===== config.mk =====
export PLATFORM = asap7
export DESIGN_NAME = stack_exec_flat
export DESIGN_NICKNAME = d
export VERILOG_FILES = /design/src/rtl/stack_exec_if.sv /design/src/rtl/stack_exec.sv /design/src/flat_wrapper.sv
export SDC_FILE = /design/constraint.sdc
export NUM_CORES = 2
export LEC_CHECK = 0
export BUFFER_PORTS_ARGS = -buffer_cell BUFx2_ASAP7_75t_R
export CAP_MARGIN = 20
export CORE_MARGIN = 0.5
export CORE_UTILIZATION = 39
export CORNER = TC
export DETAILED_ROUTE_END_ITERATION = 12
export GPL_TIMING_DRIVEN = 0
export PLACE_DENSITY = 0.59
export SYNTH_ARGS = -nofsm -noshare
export SYNTH_HDL_FRONTEND = slang
export SYNTH_SLANG_ARGS = --single-unit

===== constraint.sdc =====
# times in ps, capacitances in fF
create_clock -name clk -period 1490 [get_ports clk]
set_input_delay 149 -clock clk [delete_from_list [all_inputs] [get_ports clk]]
set_output_delay 149 -clock clk [all_outputs]
set_load 0.5 [all_outputs]

===== src/rtl/stack_exec_if.sv =====
// Command and stack port bundle for the stack operation executor.
// Command handshake: the front-end holds cmd_valid/cmd_op; a command transfers on
// a rising clk where cmd_valid && cmd_ready, and cmd_op is only looked at on that edge.
interface stack_exec_if;
  logic        cmd_valid;
  logic [2:0]  cmd_op;
  logic        cmd_ready;
  logic [31:0] stack_top;
  logic [9:0]  stack_size;
  logic        stack_push;
  logic        stack_pop;
  logic [31:0] stack_in;
  logic        done;
  logic        err;
  logic [1:0]  err_code;

  modport slave (
    input  cmd_valid, cmd_op, stack_top, stack_size,
    output cmd_ready, stack_push, stack_pop, stack_in, done, err, err_code
  );

  modport master (
    output cmd_valid, cmd_op, stack_top, stack_size,
    input  cmd_ready, stack_push, stack_pop, stack_in, done, err, err_code
  );
endinterface


===== src/rtl/stack_exec.sv =====
// Executes one calculator opcode as a paced sequence of pop/push strobes on the stack,
// with a 32-bit ALU and a bit-serial restoring divider for DIV/MOD.
module stack_exec #(
  parameter int DEPTH      = 1023,
  parameter int DIV_CYCLES = 32
) (
  input  logic             clk,
  input  logic             reset,
  stack_exec_if.slave      bus,
  output logic [3:0]       dbg_state_o
);

  localparam int         CW      = $clog2(DIV_CYCLES + 1);
  localparam logic [9:0] DEPTH_L = 10'(DEPTH);

  localparam logic [2:0] OP_ADD  = 3'd0;
  localparam logic [2:0] OP_SUB  = 3'd1;
  localparam logic [2:0] OP_MUL  = 3'd2;
  localparam logic [2:0] OP_DIV  = 3'd3;
  localparam logic [2:0] OP_MOD  = 3'd4;
  localparam logic [2:0] OP_POP  = 3'd5;
  localparam logic [2:0] OP_DUP  = 3'd6;
  localparam logic [2:0] OP_SWAP = 3'd7;

  typedef enum logic [3:0] {
    S_IDLE, S_POP1, S_WAIT1, S_POP2, S_EXEC, S_PUSH, S_GAP, S_PUSHA, S_DONE
  } state_t;

  state_t        state_q, state_d;
  logic [2:0]    op_q, op_d;
  logic [31:0]   a_q, a_d, b_q, b_d;
  logic [31:0]   rem_q, rem_d, quo_q, quo_d;
  logic [CW-1:0] cnt_q, cnt_d;
  logic          ready_q, ready_d;
  logic          push_q, push_d, pop_q, pop_d;
  logic          done_q, done_d, err_q, err_d;
  logic [31:0]   stack_in_q, stack_in_d;
  logic [1:0]    err_code_q, err_code_d;

  logic          is_div;
  logic [1:0]    chk_code;
  logic [32:0]   rem_sh;
  logic [31:0]   rem_nx, quo_nx, res;

  assign is_div = (op_q == OP_DIV) || (op_q == OP_MOD);

  // Accept-time checks, evaluated on the live stack view; first failing one wins.
  always_comb begin
    logic under;
    under = 1'b0;
    if (bus.cmd_op == OP_POP || bus.cmd_op == OP_DUP) under = (bus.stack_size == 10'd0);
    else                                              under = (bus.stack_size < 10'd2);
    if (under)                                                   chk_code = 2'd1;
    else if (bus.cmd_op == OP_DUP && bus.stack_size >= DEPTH_L)  chk_code = 2'd2;
    else if ((bus.cmd_op == OP_DIV || bus.cmd_op == OP_MOD) && bus.stack_top == 32'd0)
                                                                 chk_code = 2'd3;
    else                                                         chk_code = 2'd0;
  end

  // One restoring-division step: shift in the next dividend bit, subtract if it fits.
  always_comb begin
    rem_sh = {rem_q, quo_q[31]};
    rem_nx = rem_sh[31:0];
    quo_nx = {quo_q[30:0], 1'b0};
    if (rem_sh >= {1'b0, b_q}) begin
      rem_nx = 32'(rem_sh - {1'b0, b_q});
      quo_nx = {quo_q[30:0], 1'b1};
    end
  end

  always_comb begin
    res = b_q;
    case (op_q)
      OP_ADD:  res = a_q + b_q;
      OP_SUB:  res = a_q - b_q;
      OP_MUL:  res = a_q * b_q;
      OP_DIV:  res = quo_nx;
      OP_MOD:  res = rem_nx;
      default: res = b_q;
    endcase
  end

  always_comb begin
    state_d    = state_q;
    op_d       = op_q;
    a_d        = a_q;
    b_d        = b_q;
    rem_d      = rem_q;
    quo_d      = quo_q;
    cnt_d      = cnt_q;
    stack_in_d = stack_in_q;
    err_code_d = err_code_q;
    err_d      = 1'b0;
    case (state_q)
      S_IDLE: begin
        if (bus.cmd_valid && ready_q) begin
          op_d       = bus.cmd_op;
          b_d        = bus.stack_top;
          err_code_d = chk_code;
          if (chk_code != 2'd0) begin
            state_d = S_DONE;
            err_d   = 1'b1;
          end else if (bus.cmd_op == OP_DUP) begin
            state_d    = S_PUSH;
            stack_in_d = bus.stack_top;
          end else begin
            state_d = S_POP1;
          end
        end
      end
      S_POP1:  state_d = (op_q == OP_POP) ? S_DONE : S_WAIT1;
      S_WAIT1: state_d = S_POP2;
      S_POP2: begin
        a_d     = bus.stack_top;
        rem_d   = 32'd0;
        quo_d   = bus.stack_top;
        cnt_d   = CW'(DIV_CYCLES - 1);
        state_d = S_EXEC;
      end
      S_EXEC: begin
        // The final divider step feeds straight into the push register.
        if (is_div && cnt_q != '0) begin
          rem_d = rem_nx;
          quo_d = quo_nx;
          cnt_d = cnt_q - CW'(1);
        end else begin
          stack_in_d = res;
          state_d    = S_PUSH;
        end
      end
      S_PUSH:  state_d = (op_q == OP_SWAP) ? S_GAP : S_DONE;
      S_GAP: begin
        stack_in_d = a_q;
        state_d    = S_PUSHA;
      end
      S_PUSHA: state_d = S_DONE;
      S_DONE:  state_d = S_IDLE;
      default: state_d = S_IDLE;
    endcase

    ready_d = (state_d == S_IDLE);
    push_d  = (state_d == S_PUSH) || (state_d == S_PUSHA);
    pop_d   = (state_d == S_POP1) || (state_d == S_POP2);
    done_d  = (state_d == S_DONE);
  end

  always_ff @(posedge clk or posedge reset) begin
    if (reset) state_q <= S_IDLE;
    else       state_q <= state_d;
  end

  always_ff @(posedge clk or posedge reset) begin
    if (reset) begin
      op_q       <= '0;
      a_q        <= '0;
      b_q        <= '0;
      rem_q      <= '0;
      quo_q      <= '0;
      cnt_q      <= '0;
      ready_q    <= 1'b0;
      push_q     <= 1'b0;
      pop_q      <= 1'b0;
      done_q     <= 1'b0;
      err_q      <= 1'b0;
      stack_in_q <= '0;
      err_code_q <= '0;
    end else begin
      op_q       <= op_d;
      a_q        <= a_d;
      b_q        <= b_d;
      rem_q      <= rem_d;
      quo_q      <= quo_d;
      cnt_q      <= cnt_d;
      ready_q    <= ready_d;
      push_q     <= push_d;
      pop_q      <= pop_d;
      done_q     <= done_d;
      err_q      <= err_d;
      stack_in_q <= stack_in_d;
      err_code_q <= err_code_d;
    end
  end

  assign bus.cmd_ready  = ready_q;
  assign bus.stack_push = push_q;
  assign bus.stack_pop  = pop_q;
  assign bus.stack_in   = stack_in_q;
  assign bus.done       = done_q;
  assign bus.err        = err_q;
  assign bus.err_code   = err_code_q;
  assign dbg_state_o    = state_q;

endmodule


===== src/flat_wrapper.sv =====
// flat-port wrapper written by rule: the top's interface ports become plain ports
module stack_exec_flat 
#(
  parameter int DEPTH      = 1023,
  parameter int DIV_CYCLES = 32
)
  (clk, reset, dbg_state_o, bus_cmd_valid, bus_cmd_op, bus_stack_top, bus_stack_size, bus_cmd_ready, bus_stack_push, bus_stack_pop, bus_stack_in, bus_done, bus_err, bus_err_code);
  stack_exec_if bus_i ();
  input  logic clk;
  input  logic reset;
  output logic [3:0] dbg_state_o;
  input wire logic [$bits(bus_i.cmd_valid)-1:0] bus_cmd_valid;
  input wire logic [$bits(bus_i.cmd_op)-1:0] bus_cmd_op;
  input wire logic [$bits(bus_i.stack_top)-1:0] bus_stack_top;
  input wire logic [$bits(bus_i.stack_size)-1:0] bus_stack_size;
  output wire logic [$bits(bus_i.cmd_ready)-1:0] bus_cmd_ready;
  output wire logic [$bits(bus_i.stack_push)-1:0] bus_stack_push;
  output wire logic [$bits(bus_i.stack_pop)-1:0] bus_stack_pop;
  output wire logic [$bits(bus_i.stack_in)-1:0] bus_stack_in;
  output wire logic [$bits(bus_i.done)-1:0] bus_done;
  output wire logic [$bits(bus_i.err)-1:0] bus_err;
  output wire logic [$bits(bus_i.err_code)-1:0] bus_err_code;
  assign bus_i.cmd_valid = bus_cmd_valid;
  assign bus_i.cmd_op = bus_cmd_op;
  assign bus_i.stack_top = bus_stack_top;
  assign bus_i.stack_size = bus_stack_size;
  assign bus_cmd_ready = bus_i.cmd_ready;
  assign bus_stack_push = bus_i.stack_push;
  assign bus_stack_pop = bus_i.stack_pop;
  assign bus_stack_in = bus_i.stack_in;
  assign bus_done = bus_i.done;
  assign bus_err = bus_i.err;
  assign bus_err_code = bus_i.err_code;
  stack_exec #(.DEPTH(DEPTH), .DIV_CYCLES(DIV_CYCLES)) u_core (.clk(clk), .reset(reset), .bus(bus_i), .dbg_state_o(dbg_state_o));
endmodule

-- Word level (Yosys, flattened, before mapping)
Cells that the tools add are included.
- $add $sub $neg: 4
- multiply operators: 1
- $lt $le $gt $ge: 3
- eq/ne operators: 27
- multiplexer cells: 28
- reductions and logical operators: 21
- operators by type and width (kind ; count):
    $mux 32 ; 7
    $pmux 32 s5 ; 1
    $pmux 32 s2 ; 2
    $pmux 32 s3 ; 1
    $sub 32x32->32 ; 2
    $ge 33x32->1 ; 1
    $add 32x32->32 ; 1
    $logic_not 32->1 ; 1
    $mul 32x32->32 ; 1
    $pmux 4 s8 ; 1
    $eq 4x3->1 const B ; 6
    $mux 4 ; 5
    $eq 3x3->1 const B ; 6
    $eq 4x2->1 const B ; 3
    $pmux 6 s2 ; 1
    $ge 10x10->1 const B ; 1
    $logic_not 10->1 ; 1
    $lt 10x2->1 const B ; 1
    $eq 3x2->1 const B ; 3
    $eq 4x1->1 const B ; 2
    $logic_not 4->1 ; 2
    $mux 2 ; 3
    $mux 6 ; 1
    $ne 2x1->1 const B ; 3
    other kinds (14) ; 28
- flip-flop bits (word level): 180
- bits of input ports: 48
- output and inout port bits: 43
- logic and storage cells: 98

-- Longest topological paths before layout
- depth after elaboration: 12
- mapped depth: 36
- depth with buffers taken out: 32

-- Least setup slack after synthesis
OpenSTA, ideal clock, no wires.
- path kind: register -> register
- start point: reg u_core.a_q[1]
- end point: reg u_core.stack_in_q[31], in the netlist u_core.bus.stack_in[31]
- library setup time: 18.8 ps
- arrival time: 1218.3 ps
- required time: 1471.2 ps
- setup slack: 252.9 ps
- stages on the path, launching flop included: 37
- buffers on the path: 4
- clock period less this slack: 1237.1 ps
- cells stage by stage: DFFASRHQNx1 > BUFx2 > BUFx2 > BUFx2 > BUFx2 > NOR2x1 > FAx1 > INVx1 > FAx1 > INVx1 > FAx1 > OR3x1 > OA21x2 > OA22x2 > OA21x2 > XNOR2x2 > XNOR2x2 > XNOR2x2 > OA22x2 > FAx1 > FAx1 > MAJx2 > MAJx2 > MAJx2 > MAJx2 > OA21x2 > OA221x2 > OA211x2 > OA31x2 > MAJx2 > OA211x2 > OR2x2 > MAJx2 > MAJx2 > XNOR2x2 > AND2x2 > OA21x2
- cells in the longest elaborated chain, start to end: 4
- elaborated cells on any way between the ends: 6
- classes of those cells: add/sub: 2; mul: 1; mux: 3
- RTL lines (what ; RTL line ; RTL):
    from (decl) ; stack_exec.sv:31 ; logic [31:0] a_q, a_d, b_q, b_d;
    from (signal assigned) ; stack_exec.sv:155 ; a_q <= '0;
    from (signal assigned) ; stack_exec.sv:169 ; a_q <= a_d;
    $mul 32x32->32, or another cell as far along ; stack_exec.sv:76 ; OP_MUL: res = a_q * b_q;
    $pmux 32 s5 * ; stack_exec.sv:73 ; case (op_q)
    $mux 32 * ; stack_exec.sv:122 ; if (is_div && cnt_q != '0) begin
    $pmux 32 s3 * ; stack_exec.sv:94 ; case (state_q)
    to (signal assigned) ; stack_exec.sv:179 ; stack_in_q <= stack_in_d;
    to (decl) ; stack_exec.sv:37 ; logic [31:0] stack_in_q, stack_in_d;
Every way passes the cells marked *; elsewhere a longest branch is shown, timed or not. The select of a mux whose other input is x is not followed.
A chain may end at the register's enable or synchronous reset.

-- Worst setup path after layout
- start point: reg u_core.a_q[2]
- end point: reg u_core.stack_in_q[31], in the netlist u_core.bus.stack_in[31]
Same word-level chain as after synthesis.

==> qor.csv <==
metric,value,unit
Final ANT Viol Nets,0,
placed inst area,473,sq um
htree depth,4,
CTS Root Cell,BUFx8,
placed cell count,4451,
largest net degree at the start of global routing,43,
slew margin rel.,0.240,
hold worst-path end,u_core.cnt_q[5],
Final setup viols,0,
first-pass GRT wire length,20.0,mm
unrepaired setup endpoints after global routing,false,
worst slew pin tran,243,ps
Vert. Die Dim,34.9,microns
DR DRC count,0,
setup TNS,0,ps
I/O Buffers,90,
CP max stage delay,103,ps
"Warnings, synthesis",1,
proportion of layout cells with a drive suffix above 1,0.325,
"area leader, netlist",FAx1,
CP max-delay cell,FAx1,
"Period Utilization, post-route",0.971,
worst r2r src,u_core.a_q[2],
Synth Flop Type,DFFASRHQNx1,
Num CTS Buffers,17,
routed wl M4,1.86,mm
Worst EP required,1555,ps
vias in the first global route,30600,
asr flop ratio synth,1.00,
FP Rows,125,
Syn Area/Cell,0.116,sq um
Bufs on Longest Clock Path,2,
status,finished clean,
clock-pin slew on the worst setup and hold paths,19,ps
"Largest delay share family, worst path",adder cells,
Final Hold Fails,0,
register bit total from synthesis,179,
antenna cells,0,
RD Place Congestion,0.649,
Starting Density,0.392,
"Setup Fix Bufs, Post-CTS",0,
post-synthesis sequential area ratio,0.152,
Worst-Skew Late Latency,86,ps
max-slew violation count,0,
Final nets,4609,
largest fanout on the critical path,10,
Worst Hold Depth,1,
M3 WL,7.21,mm
# IOs,91,
Post-Syn Area,448,sq um
Arrival @ worst endpoint,1512,ps
Overall Global Routing Usage,0.139,
"Hold-fix buffers, CTS",0,
FF-to-FF setup slack,43,ps
final setup skew,10.1,ps
Detailed Route WL,14.2,mm
DR pass1 iterations,7,
maxcap violations,0,
post-route cell area,481,sq um
Reg2Reg Depth,36,
Yosys cell types,43,
Max Fclk,0.691,GHz
DR vias/cell,7.78,
die area,1220,sq um
startpoint types,flip-flop,
"top cells by area, synth","FAx1 (18%), DFFASRHQNx1 (15%), NOR2x1 (11%), XNOR2x2 (9.9%), INVx1 (8.0%)",
Post-DP HPWL,11.4,mm
Die X,34.9,microns
Worst Hold Launch,u_core.cnt_q[5],
GR Overflow Total,0,
Resize count post-CTS,0,
Crit. End Element,flip-flop,
DR vias,34900,
Post-Synthesis Cells,3866,
DRT iter0 DRCs,765,
CTS tree,built,
min cycle time layout,1447,ps
M2 Routed Length,4.84,mm
reg2reg end,u_core.bus.stack_in[31],
Layout area overhead,7.48,%
core area,1140,sq um
WS Path Type,reg -> reg,
most frequent CP cell,MAJx2,
top cell type's share of synthesized area,0.184,
Hold Path Class,reg -> reg,
clock tree sinks,179,
hold slack,54.2,ps
Finished Layout Cells,4483,
Wirelength per Cell,3.16,microns
WP buf/inv,7,
placed cells by master, fill, tap and decap left out, types with 13 or more instances in the layout:
master	n
AND2x2	95
AND3x1	58
AND4x1	17
AO21x1	130
AO221x1	28
AO32x1	16
AOI21x1	66
BUFx16f	17
BUFx2	343
DFFASRHQNx1	179
FAx1	404
INVx1	813
MAJx2	68
NAND2x1	170
NOR2x1	561
OA211x2	93
OA21x2	158
OA222x2	25
OA22x2	13
OAI21x1	41
OR2x2	125
OR3x1	94
OR4x1	14
TIEHIx1	179
XNOR2x2	276
XOR2x2	101
worst register-to-register path, delay by kind of cell, from the launching register on:
family	cells	stage delay, ps
adders and majority gates	12	504
buffers and inverters	7	314
AOI/OAI and AO/OA	10	298
xor gates and xnor gates	4	135
and+or+nand+nor	3	100
DFF	1	79
registers in the layout (all words and copies together), names as in the netlist:
| register | cells |
|---|---|
| u_core.rem_q | 32 |
| u_core.op_q | 3 |
| u_core.dbg_state_o | 3 |
| u_core.bus.cmd_ready | 1 |
| u_core.bus.done | 1 |
| u_core.bus.stack_pop | 1 |
| u_core.bus.err | 1 |
| u_core.a_q | 32 |
| u_core.cnt_q | 6 |
| u_core.b_q | 32 |
| u_core.bus.err_code | 2 |
| u_core.bus.stack_in | 32 |
| u_core.bus.stack_push | 1 |
| u_core.quo_q | 32 |
cell usage after synthesis (2+ instances only):
cell type / instances
INVx1: 814
NOR2x1: 561
FAx1: 404
XNOR2x2: 276
BUFx2: 253
DFFASRHQNx1: 179
NAND2x1: 170
OA21x2: 158
AO21x1: 130
OR2x2: 125
XOR2x2: 101
AND2x2: 95
OR3x1: 94
OA211x2: 93
MAJx2: 68
AOI21x1: 66
AND3x1: 58
OAI21x1: 41
AO221x1: 28
OA222x2: 25
AND4x1: 17
AO32x1: 16
OR4x1: 14
OA22x2: 13
AOI22x1: 9
OR5x1: 6
AO22x1: 5
AOI221x1: 5
OA31x2: 5
AND5x1: 4
AO31x2: 4
AOI211x1: 4
OAI22x1: 4
AND5x2: 3
NAND3x1: 3
NOR3x1: 3
XNOR2x1: 3
AO211x2: 2
BUFx6f: 2
OA221x2: 2
layout make-up:
type / count / area, sq um
clock inverter: 14 / 2.83
tap: 313 / 9.13
fill: 6101 / 660
inverter: 814 / 35.6
sequential: 179 / 67.9
timing repair buffer: 94 / 8.19
clock buffer: 18 / 5.51
multi-input combinational: 2616 / 325
tie: 179 / 7.83
buffer: 256 / 18.8
routing by layer:
| layer | vias to the layer above | track usage | share of wire |
|---|---|---|---|
| M7 | - | 0 | 0 |
| M6 | 0 | 0 | 0.00071 |
| M5 | 12 | 0.0189 | 0.018 |
| M4 | 234 | 0.0409 | 0.13 |
| M3 | 2711 | 0.294 | 0.51 |
| M2 | 20500 | 0.320 | 0.34 |
| M1 | 11400 | - | - |
stage by stage:
stage,worst slack [ps],utilization
after global routing,18.9,0.422
after global placement,61.3,0.413
after floorplan,253,-
final,43.4,0.422
after detailed placement,61.3,0.415
after CTS,54.2,0.422
cell families (layout without fill, tap and decap cells):
family,count (synthesis),in the layout,synth area share
compound gates,610,610,0.157
buf+inv,1070,1196,0.122
simple gates,1154,1154,0.230
flops,179,179,0.152
xor+xnor,380,380,0.136
fa+ha+maj,472,472,0.204
other cells,1,179,0.0000977
worst max path at each step:
stage	start	end	slack [ps]	cells after the start
after floorplan	u_core.a_q[1]	u_core.bus.stack_in[31]	253	36
after global placement	u_core.a_q[2]	u_core.bus.stack_in[31]	61	36
after detailed placement	u_core.a_q[2]	u_core.bus.stack_in[31]	61	36
after CTS	u_core.a_q[2]	u_core.bus.stack_in[31]	54	36
after global routing	u_core.a_q[2]	u_core.bus.stack_in[31]	19	36
final	u_core.a_q[2]	u_core.bus.stack_in[31]	43	36
Power is left out: the tool's default activity adds up to more than one toggle a clock period on the data nets, which glitch-free logic cannot reach.
